`config.mk`:
```
export PLATFORM = ihp-sg13g2
export DESIGN_NAME = ifetch_unit_flat
export DESIGN_NICKNAME = d
export VERILOG_FILES = /design/src/rtl/cpu_pkg.sv /design/src/rtl/ifetch_unit_if.sv /design/src/rtl/ifetch_unit_next_pc_calc.sv /design/src/rtl/ifetch_unit.sv /design/src/flat_wrapper.sv
export SDC_FILE = /design/constraint.sdc
export NUM_CORES = 1
export LEC_CHECK = 0
export BUFFER_PORTS_ARGS = -buffer_cell sg13g2_buf_2
export CAP_MARGIN = 0
export CORE_MARGIN = 35
export CORE_UTILIZATION = 55
export DETAILED_ROUTE_END_ITERATION = 12
export GPL_TIMING_DRIVEN = 0
export PLACE_DENSITY = 0.91
export SLEW_MARGIN = 0
export SYNTH_ARGS = -nofsm -noshare
export SYNTH_HDL_FRONTEND = slang
export SYNTH_HIERARCHICAL = 1
export SYNTH_SLANG_ARGS = --single-unit
```
`constraint.sdc`:
```
create_clock -name clk -period 8.9 [get_ports clk]
set_input_delay 1.335 -clock clk [delete_from_list [all_inputs] [get_ports clk]]
set_output_delay 1.335 -clock clk [all_outputs]
set_load 0.01 [all_outputs]
```
`src/rtl/cpu_pkg.sv`:
```
// Shared CPU definitions: PC-source encodings, opcode/funct constants and the fetch-stage state enum.
package cpu_pkg;

  localparam logic [1:0] PCSRC_SEQ  = 2'b00;
  localparam logic [1:0] PCSRC_JUMP = 2'b01;
  localparam logic [1:0] PCSRC_JR   = 2'b10;

  localparam logic [5:0] OPC_RTYPE  = 6'h00;
  localparam logic [5:0] OPC_J      = 6'h02;
  localparam logic [5:0] OPC_JAL    = 6'h03;
  localparam logic [5:0] OPC_BEQ    = 6'h04;

  localparam logic [5:0] FUNCT_JR   = 6'h08;
  localparam logic [5:0] FUNCT_JALR = 6'h09;

  typedef enum logic [1:0] {
    IF_FETCH = 2'd0,
    IF_HOLD  = 2'd1,
    IF_ERR   = 2'd2
  } ifetch_state_e;

  function automatic logic is_word_aligned(input logic [31:0] addr);
    return addr[1:0] == 2'b00;
  endfunction

endpackage

```
`src/rtl/ifetch_unit_if.sv`:
```
// Instruction-memory request/ready bus between the fetch stage (master) and instruction memory (slave).
interface ifetch_unit_if;
  logic        imem_req;
  logic [31:0] imem_addr;
  logic        imem_ready;
  logic [31:0] imem_rdata;

  modport master (output imem_req, output imem_addr, input imem_ready, input imem_rdata);
  modport slave  (input imem_req, input imem_addr, output imem_ready, output imem_rdata);
endinterface

```
`src/rtl/ifetch_unit_next_pc_calc.sv`:
```
// Combinational next-PC selection: sequential, beq target, j/jal target, jr/jalr register target.
module next_pc_calc
  import cpu_pkg::*;
(
  input  logic [31:0] pc,
  input  logic [25:0] instr_idx,
  input  logic [1:0]  pc_src,
  input  logic        branch,
  input  logic        alu_zero,
  input  logic [31:0] rs_data,
  output logic [31:0] pc_plus4,
  output logic [31:0] next_pc,
  output logic        misaligned
);

  logic [31:0] br_offset;
  logic [31:0] br_target;
  logic [31:0] jump_target;

  assign pc_plus4    = pc + 32'd4;
  assign br_offset   = {{14{instr_idx[15]}}, instr_idx[15:0], 2'b00};
  assign br_target   = pc_plus4 + br_offset;
  assign jump_target = {pc_plus4[31:28], instr_idx, 2'b00};

  // The reserved encoding falls through to the sequential/branch path.
  always_comb begin
    next_pc = pc_plus4;
    case (pc_src)
      PCSRC_JUMP: next_pc = jump_target;
      PCSRC_JR:   next_pc = rs_data;
      default:    next_pc = (branch && alu_zero) ? br_target : pc_plus4;
    endcase
  end

  assign misaligned = !is_word_aligned(next_pc);

endmodule

```
`src/rtl/ifetch_unit.sv`:
```
// Fetch stage: owns the PC, fetches one word per instruction over the imem handshake and holds it for decode.
module ifetch_unit
  import cpu_pkg::*;
#(
  parameter logic [31:0] RESET_PC      = 32'h0000_0000,
  parameter int unsigned FETCH_TIMEOUT = 255
) (
  input  logic                 clk,
  input  logic                 reset,
  ifetch_unit_if.master        imem,
  output logic                 instr_valid,
  output logic [31:0]          instr,
  output logic [5:0]           opcode,
  output logic [5:0]           funct,
  output logic [31:0]          pc,
  output logic [31:0]          pc_plus4,
  input  logic                 ex_done,
  input  logic [1:0]           pc_src,
  input  logic                 branch,
  input  logic                 alu_zero,
  input  logic [31:0]          rs_data,
  output logic                 fetch_err
);

  localparam logic [7:0] TIMEOUT_CNT = FETCH_TIMEOUT[7:0];

  ifetch_state_e state_q, state_d;
  logic [31:0]   pc_q, pc_d;
  logic [31:0]   instr_q, instr_d;
  logic [7:0]    cnt_q, cnt_d;
  logic [7:0]    cnt_inc;
  logic [31:0]   next_pc;
  logic          misaligned;

  next_pc_calc u_next_pc (
    .pc         (pc_q),
    .instr_idx  (instr_q[25:0]),
    .pc_src     (pc_src),
    .branch     (branch),
    .alu_zero   (alu_zero),
    .rs_data    (rs_data),
    .pc_plus4   (pc_plus4),
    .next_pc    (next_pc),
    .misaligned (misaligned)
  );

  always_ff @(posedge clk or negedge reset) begin
    if (!reset) begin
      state_q <= IF_FETCH;
      pc_q    <= RESET_PC;
      instr_q <= 32'd0;
      cnt_q   <= 8'd0;
    end else begin
      state_q <= state_d;
      pc_q    <= pc_d;
      instr_q <= instr_d;
      cnt_q   <= cnt_d;
    end
  end

  assign cnt_inc = cnt_q + 8'd1;

  always_comb begin
    state_d = state_q;
    pc_d    = pc_q;
    instr_d = instr_q;
    cnt_d   = cnt_q;
    case (state_q)
      IF_FETCH: begin
        if (imem.imem_ready) begin
          instr_d = imem.imem_rdata;
          cnt_d   = 8'd0;
          state_d = IF_HOLD;
        end else begin
          cnt_d = cnt_inc;
          if (cnt_inc >= TIMEOUT_CNT) state_d = IF_ERR;
        end
      end
      IF_HOLD: begin
        if (ex_done) begin
          if (misaligned) begin
            state_d = IF_ERR;
          end else begin
            pc_d    = next_pc;
            cnt_d   = 8'd0;
            state_d = IF_FETCH;
          end
        end
      end
      IF_ERR:  state_d = IF_ERR;
      default: state_d = IF_ERR;
    endcase
  end

  // Gating with reset drops the request the moment reset asserts, not at the next edge.
  assign imem.imem_req  = (state_q == IF_FETCH) && reset;
  assign imem.imem_addr = pc_q;
  assign instr_valid    = (state_q == IF_HOLD);
  assign fetch_err      = (state_q == IF_ERR);
  assign instr          = instr_q;
  assign opcode         = instr_q[31:26];
  assign funct          = instr_q[5:0];
  assign pc             = pc_q;

endmodule

```
`src/flat_wrapper.sv`:
```
// flat-port wrapper written by rule: the top's interface ports become plain ports
module ifetch_unit_flat import cpu_pkg::*;
#(
  parameter logic [31:0] RESET_PC      = 32'h0000_0000,
  parameter int unsigned FETCH_TIMEOUT = 255
)
  (clk, reset, instr_valid, instr, opcode, funct, pc, pc_plus4, ex_done, pc_src, branch, alu_zero, rs_data, fetch_err, imem_imem_req, imem_imem_addr, imem_imem_ready, imem_imem_rdata);
  ifetch_unit_if imem_i ();
  input  logic clk;
  input  logic reset;
  output logic instr_valid;
  output logic [31:0] instr;
  output logic [5:0] opcode;
  output logic [5:0] funct;
  output logic [31:0] pc;
  output logic [31:0] pc_plus4;
  input  logic ex_done;
  input  logic [1:0] pc_src;
  input  logic branch;
  input  logic alu_zero;
  input  logic [31:0] rs_data;
  output logic fetch_err;
  output wire logic [$bits(imem_i.imem_req)-1:0] imem_imem_req;
  output wire logic [$bits(imem_i.imem_addr)-1:0] imem_imem_addr;
  input wire logic [$bits(imem_i.imem_ready)-1:0] imem_imem_ready;
  input wire logic [$bits(imem_i.imem_rdata)-1:0] imem_imem_rdata;
  assign imem_imem_req = imem_i.imem_req;
  assign imem_imem_addr = imem_i.imem_addr;
  assign imem_i.imem_ready = imem_imem_ready;
  assign imem_i.imem_rdata = imem_imem_rdata;
  ifetch_unit #(.RESET_PC(RESET_PC), .FETCH_TIMEOUT(FETCH_TIMEOUT)) u_core (.clk(clk), .reset(reset), .imem(imem_i), .instr_valid(instr_valid), .instr(instr), .opcode(opcode), .funct(funct), .pc(pc), .pc_plus4(pc_plus4), .ex_done(ex_done), .pc_src(pc_src), .branch(branch), .alu_zero(alu_zero), .rs_data(rs_data), .fetch_err(fetch_err));
endmodule
```
==> summary.txt, run 1 <==
Outcome
  – Status: complete, but fails checks
  – Violated checks: fanout limit

STA
  – Worst clock skew: 0.0108 ns
  – Worst-Margin Slew: 0.398 ns
  – FMAX: 0.214 GHz
  – Minimum clock period: 4.68 ns
  – Max-fanout violation count: 1
  – Max_slew headroom: 84.1%
  – Final Hold Vio Count: 0
  – Slew Viols, Final: 0
  – Setup TNS: 0 ns
  – RSZ-0062 raised after global routing: no
  – Setup violations, final: 0
  – Final worst path period share: 52.6%
  – Final WS setup: 4.22 ns

Die
  – Core area: 21,000 sq um
  – Cell Rows: 38
  – DIE WIDTH: 217 um
  – DIE AREA: 46,900 sq um
  – Initial Utilization: 56.2%
  – Tap Cells: 0
  – Top Ports: 215
  – Die Y-Extent: 217 um

Clock network
  – Clock root cell: buf_8
  – CTS H-tree lvls: 4
  – CTS resizes: 0
  – Post-CTS setup buffers: 0
  – Worst-path clk slew: 0.03 ns
  – Num CTS Buffers: 17
  – Clock Path Buffers: 2
  – Cts hold-fix bufs: 0
  – Clock latency on the worst-skew pair: 0.30 ns
  – CTS tree: done
  – Clk sinks: 74

Route
  – Via count: 7,369
  – DRC: 0
  – Initial DRC count: 555
  – Post-DRT Antenna Nets: 0
  – DR WL/cell: 32.3 um
  – Final wirelength: 36,600 um
  – Metal4 routed WL: 3140 um
  – Metal3 wire len: 15,900 um
  – DRT Pass-1 Iters: 5
  – Routed vias/inst: 6.50
  – Wl on Metal2: 17,600 um

Worst setup path
  – Critical path type: flip-flop to output port
  – Worst EP arrival: 3.35 ns
  – R2R setup slack: 5.11 ns
  – Capture point of the worst reg-to-reg path: u_core/imem.imem_addr[29]$_DFFE_PN0P_
  – R2R depth: 22
  – Critical Path Source Type: flip-flop
  – RR Startpoint: u_core/imem.imem_addr[2]$_DFFE_PN0P_
  – Setup crit end kind: output port
  – Worst EP required: 7.57 ns
  – Worst Path Max Fanout: 8

Pwr
  – Cell Pwr Density: 160 nW/um^2
  – Worst vdd ir: 0.00341 V
  – P_leak: 0.492 uW
  – Total Power: 2390 uW

GRT
  – Number of global-route vias before repair: 6,799
  – Routing usage on Metal2: 24.9%
  – GRT Util Overall: 9.95%
  – Initial antenna violation count: 0
  – GR Util Metal4: 0.616%
  – Largest net degree at the start of global routing: 17
  – GRT busiest layer: Metal2
  – Metal3 usage: 15.3%
  – First-pass GRT wire length: 52,900 um
  – Grt ovf: 0

Logic synthesis
  – Synthesized area per cell: 14.0 sq um
  – Mapped Area: 11,800 sq um
  – Number of synthesized register bits: 74
  – Ys Warns: 5
  – Synthesized Nets: 917
  – Synth unique cells: 41
  – Syn Inst Count: 845
  – Seq/Total Area, Yosys: 30.7%

Layout
  – Final Non-Filler Cells: 1,133
  – Nets: 1,201
  – Multi-input logic area: 6930 sq um
  – Fill cells: 1,009
  – ANT cells: 0
  – Seq. cell area: 3630 sq um
  – Share of post-route cells with drive strength above 1: 25.2%
  – Area grow syn2layout: 26.1%

Hold path
  – Worst hold path class: flip-flop to flip-flop
  – Hold path depth: 2
  – Worst min-delay path startpoint: u_core/cnt_q[6]$_DFFE_PN0P_
  – Hold Crit Endpoint: u_core/state_q[1]$_DFFE_PN0P_

Flow run
  – Max cap viols: 0

Placed design
  – GPL Wtd Cong: 0.576
  – PortBufs: 212
  – Setup WS pre-CTS: 4.60 ns
  – Dpl cells: 1,110
  – HPWL after detailed placement: 30,100 um
critical path, stage by stage, from the launching register on:
cell and delay, ns:
dfrbpq_1 0.25, buf_16 0.11, buf_1 0.16, and4_1 0.18, buf_4 0.11, nand4_1 0.12
buf_4 0.13, nor4_2 0.31, nand3_1 0.26, nor4_2 0.21, and4_1 0.26, and3_2 0.18
nand3_1 0.24, nor2_1 0.14, xor2_1 0.21, buf_2 0.16
layout make-up:
class                   count  share of cell area, %
plain buffers             106                   6.97
flip-flops and latches     74                   24.3
inverters                  41                   1.51
repair buffers            265                   15.5
multi-input cells         624                   46.5
clock buffers              17                   5.03
clock inverters             6                  0.219
how the worst max path moves through the flow:
stage | start | to | slack (ns) | cells past startpoint
final | u_core/imem.imem_addr[2]$_DFFE_PN0P_ | pc_plus4[31] | 4.22 | 15
after global routing | u_core/imem.imem_addr[2]$_DFFE_PN0P_ | pc_plus4[31] | 3.96 | 15
after global placement | u_core/imem.imem_addr[3]$_DFFE_PN0P_ | pc_plus4[31] | 4.83 | 14
after floorplan | u_core/imem.imem_addr[3]$_DFFE_PN0P_ | pc_plus4[31] | 5.28 | 13
after CTS | u_core/imem.imem_addr[2]$_DFFE_PN0P_ | pc_plus4[31] | 4.24 | 15
after detailed placement | u_core/imem.imem_addr[2]$_DFFE_PN0P_ | pc_plus4[31] | 4.60 | 15
cells in the final DEF (no fill, tap or decap), drive strengths merged, types with 3 or more instances in the layout:
cell    synthesis  routed
a21o           11      11
inv            41      47
nand4          14      14
and3            4       4
nand2b          6       6
or3             7       7
nor2b          18      18
nand3          32      32
nor2           77      77
or2            11      11
a21oi          76      76
o21ai          66      66
nor3           23      23
a22oi          17      17
or4             4       4
and4            3       3
mux2           86      86
a221oi         13      13
and2           15      15
dfrbpq         74      74
buf           106     388
nor4            8       8
nand2          66      66
xnor2          52      52
xor2           13      13
synth_stat cells, drive strengths merged:
master / instances / share of area (%)
mux2: 86 / 13
nor2: 77 / 4.9
xnor2: 52 / 6.4
and4: 3 / 0.37
dfrbpq: 74 / 31
a22oi: 17 / 1.6
or4: 4 / 0.49
a21oi: 76 / 6.0
nand3: 32 / 2.5
or2: 11 / 0.84
xor2: 13 / 1.6
and3: 4 / 0.43
nand4: 14 / 1.3
nor4: 8 / 1.1
a221oi: 13 / 1.6
nand2b: 6 / 0.55
nor2b: 18 / 1.4
or3: 7 / 0.77
nand2: 66 / 4.1
a21o: 11 / 1.2
o21ai: 66 / 5.1
buf: 106 / 8.8
nor3: 23 / 1.9
inv: 41 / 1.9
and2: 15 / 1.2
nand3b: 2 / 0.21
logic make-up after synthesis:
family | Yosys count | synth area share [%]
flops | 74 | 30.7
compound gates | 183 | 15.4
xor+xnor | 65 | 7.98
buf+inv | 147 | 10.7
simple gates | 290 | 22.0
mux | 86 | 13.2
routing by layer:
metal | vias up | part of all wire, %
Metal1 | 3505 | -
Metal2 | 3411 | 48
Metal3 | 445 | 43
Metal4 | 8 | 8.6
Metal5 | - | 0.13
flip-flops by register name, indices dropped and copies added (netlist names):
name                   flops
u_core/instr              32
u_core/state_q             2
u_core/cnt_q               8
u_core/imem.imem_addr     32
power by group:
part           switching, uW  internal (uW)  total [uW]
clock                    121            271         392
sequential               117            658         775
combinational            659            566        1230
total                    897           1500        2390
metrics by stage:
stage	cell area (sq um)	hold slack, ns	utilization, %
after floorplan	11800	0.282	-
after global placement	13700	0.297	65.3
after detailed placement	14100	0.304	67.2
after CTS	14900	0.311	70.9
after global routing	14900	0.333	70.9
final	14900	0.307	70.9
No activity file was read; power rests on OpenSTA's default activity.
==> run 2: changes to the inputs <==
Settings changed: CORE_UTILIZATION 55 to 50, PLACE_DENSITY 0.91 to 0.88.
Clock period 8.9 ns to 4 ns, I/O delays scaled along.
==> run 2 against run 1 <==
Net effect: the run still ends with fanout limit unresolved; clock power up 120%; routed wire length up 4.5%; sequential power up 120%; register-to-register slack worse by 4.8 ns; global-route usage down 0.30 points; clock skew down 0.0048 ns; sequential cell count unchanged; combinational power up 120%; critical path depth up 7; power up 120%; sequential share of layout area down 0.12 points; via count up 0.91%; critical path type is now flip-flop to flip-flop; critical endpoint is now u_core/imem.imem_addr[15]$_DFFE_PN0P_; highest routed layer unchanged.
==> summary.txt, run 2 (same netlist as run 1, synthesis figures left out) <==
Outcome
  – Status: complete, but fails checks
  – Violated checks: fanout limit

STA
  – Max-fanout violation count: 1
  – Final Hold Vio Count: 0
  – Worst-Margin Slew: 0.432 ns
  – Minimum clock period: 3.73 ns
  – Slew Viols, Final: 0
  – Max_slew headroom: 82.8%
  – Setup TNS: 0 ns
  – Final worst path period share: 93.2%
  – Worst clock skew: 0.00601 ns
  – WHS: 0.303 ns
  – Setup violations, final: 0
  – FMAX: 0.268 GHz

GRT
  – First-pass GRT wire length: 54,300 um
  – Largest net degree at the start of global routing: 17
  – Grt ovf: 0
  – Initial antenna violation count: 0
  – GRT Util Overall: 9.65%
  – Number of global-route vias before repair: 7,003

Clock network
  – CTS H-tree lvls: 4
  – Clock latency on the worst-skew pair: 0.30 ns
  – Clk sinks: 74
  – Worst-path clk slew: 0.03 ns
  – Cts hold-fix bufs: 0
  – CTS resizes: 0
  – CTS tree: done
  – Clock root cell: buf_8
  – Post-CTS setup buffers: 0
  – Num CTS Buffers: 17
  – Clock Path Buffers: 2

Route
  – Final wirelength: 38,300 um
  – DRC: 0
  – DR WL/cell: 33.5 um
  – Via count: 7,436
  – Wl on Metal2: 18,900 um
  – Metal3 wire len: 16,100 um
  – Metal4 routed WL: 3210 um
  – Routed vias/inst: 6.51
  – Post-DRT Antenna Nets: 0
  – DRT Pass-1 Iters: 5
  – Initial DRC count: 596

Hold path
  – Worst hold path class: flip-flop to flip-flop

Worst setup path
  – Setup crit end kind: flip-flop
  – Worst EP required: 4.18 ns
  – Worst Path Max Fanout: 8
  – Critical path type: flip-flop to flip-flop
  – Worst EP arrival: 3.91 ns
  – Critical Path Source Type: flip-flop

Layout
  – Area grow syn2layout: 26.8%
  – Multi-input logic area: 6930 sq um
  – Share of post-route cells with drive strength above 1: 25.2%
  – Most frequent cells in the layout: 224 x buf_2, 134 x buf_1, 84 x mux2_1, 74 x dfrbpq_1, 73 x nor2_1
  – Most common cell after layout, fill and taps aside: buf_2
  – Seq. cell area: 3630 sq um
  – Fill cells: 1,194
  – Final Non-Filler Cells: 1,142
  – Nets: 1,210
  – ANT cells: 0

Die
  – Core area: 22,600 sq um
  – Cell Rows: 39
  – Die Y-Extent: 224 um
  – Tap Cells: 0
  – Top Ports: 215
  – DIE AREA: 50,100 sq um
  – DIE WIDTH: 224 um
  – Initial Utilization: 52.2%

Placed design
  – PortBufs: 212
  – HPWL after detailed placement: 31,100 um
  – GPL Wtd Cong: 0.588
  – Dpl cells: 1,110

Pwr
  – P_leak: 0.577 uW
  – Worst vdd ir: 0.00615 V
  – Cell Pwr Density: 356 nW/um^2

Flow run
  – Max cap viols: 0
==> run 2: cell count changes in the layout (fill, tap and decap cells not counted), sizes merged <==
cell | before | now
buf | 388 | 397
==> run 2: final timing paths <==
kind	startpoint	end	slack, ns	cells after the start
max	u_core/imem.imem_addr[2]$_DFFE_PN0P_	u_core/imem.imem_addr[15]$_DFFE_PN0P_	0.27	22
max in group asynchronous	reset	u_core/instr[12]$_DFFE_PN0P_	2.65	4
min	u_core/cnt_q[6]$_DFFE_PN0P_	u_core/state_q[1]$_DFFE_PN0P_	0.30	2
min in group asynchronous	reset	u_core/imem.imem_addr[20]$_DFFE_PN0P_	0.70	2
min reg2reg	u_core/cnt_q[6]$_DFFE_PN0P_	u_core/state_q[1]$_DFFE_PN0P_	0.30	2
max reg2reg	u_core/imem.imem_addr[2]$_DFFE_PN0P_	u_core/imem.imem_addr[15]$_DFFE_PN0P_	0.27	22
==> run 2: worst max-delay path, cell delays in order, from the launching register on <==
cell and delay (ns):
dfrbpq_1 0.25, buf_16 0.11, buf_1 0.16, o21ai_1 0.12
a221oi_1 0.18, o21ai_1 0.15, a221oi_1 0.24, a22oi_1 0.14
nor3_2 0.19, a21oi_1 0.08, or4_1 0.20, buf_4 0.09
a221oi_1 0.18, buf_8 0.12, buf_1 0.16, and3_1 0.16
o21ai_1 0.10, a221oi_1 0.23, or3_1 0.16, and2_1 0.11
a221oi_1 0.10, nor4_1 0.23, mux2_1 0.14
==> run 2: power by group <==
group | switching (uW) | internal, uW
Combinational | 1470 | 1260
Sequential | 263 | 1460
Clock | 269 | 603
Total | 2010 | 3330
==> run 2: metal layers <==
metal	global-route usage, %	part of all wire [%]
Metal5	0	0.23
Metal4	0.821	8.4
Metal3	14.7	42
Metal2	24.2	49
==> run 2: cell type report <==
type                       count  share of cell area (%)
buffer                       106                    6.94
clock buffer                  17                    5.00
clock inverter                 6                   0.218
inverter                      41                    1.50
multi-input combinational    624                    46.2
sequential                    74                    24.2
timing repair buffer         274                    15.9
==> run 2: per-stage QoR <==
stage / instance area (sq um) / total power, uW / utilization, % / setup slack [ns]
floorplan: 11800 / 3360 / - / 1.08
global placement: 13700 / 4290 / 60.7 / 0.593
detailed placement: 14100 / 4430 / 62.4 / 0.356
CTS: 14900 / 5330 / 65.8 / 0.0721
global route: 15000 / 5650 / 66.2 / -0.0195
finish: 15000 / 5340 / 66.2 / 0.270
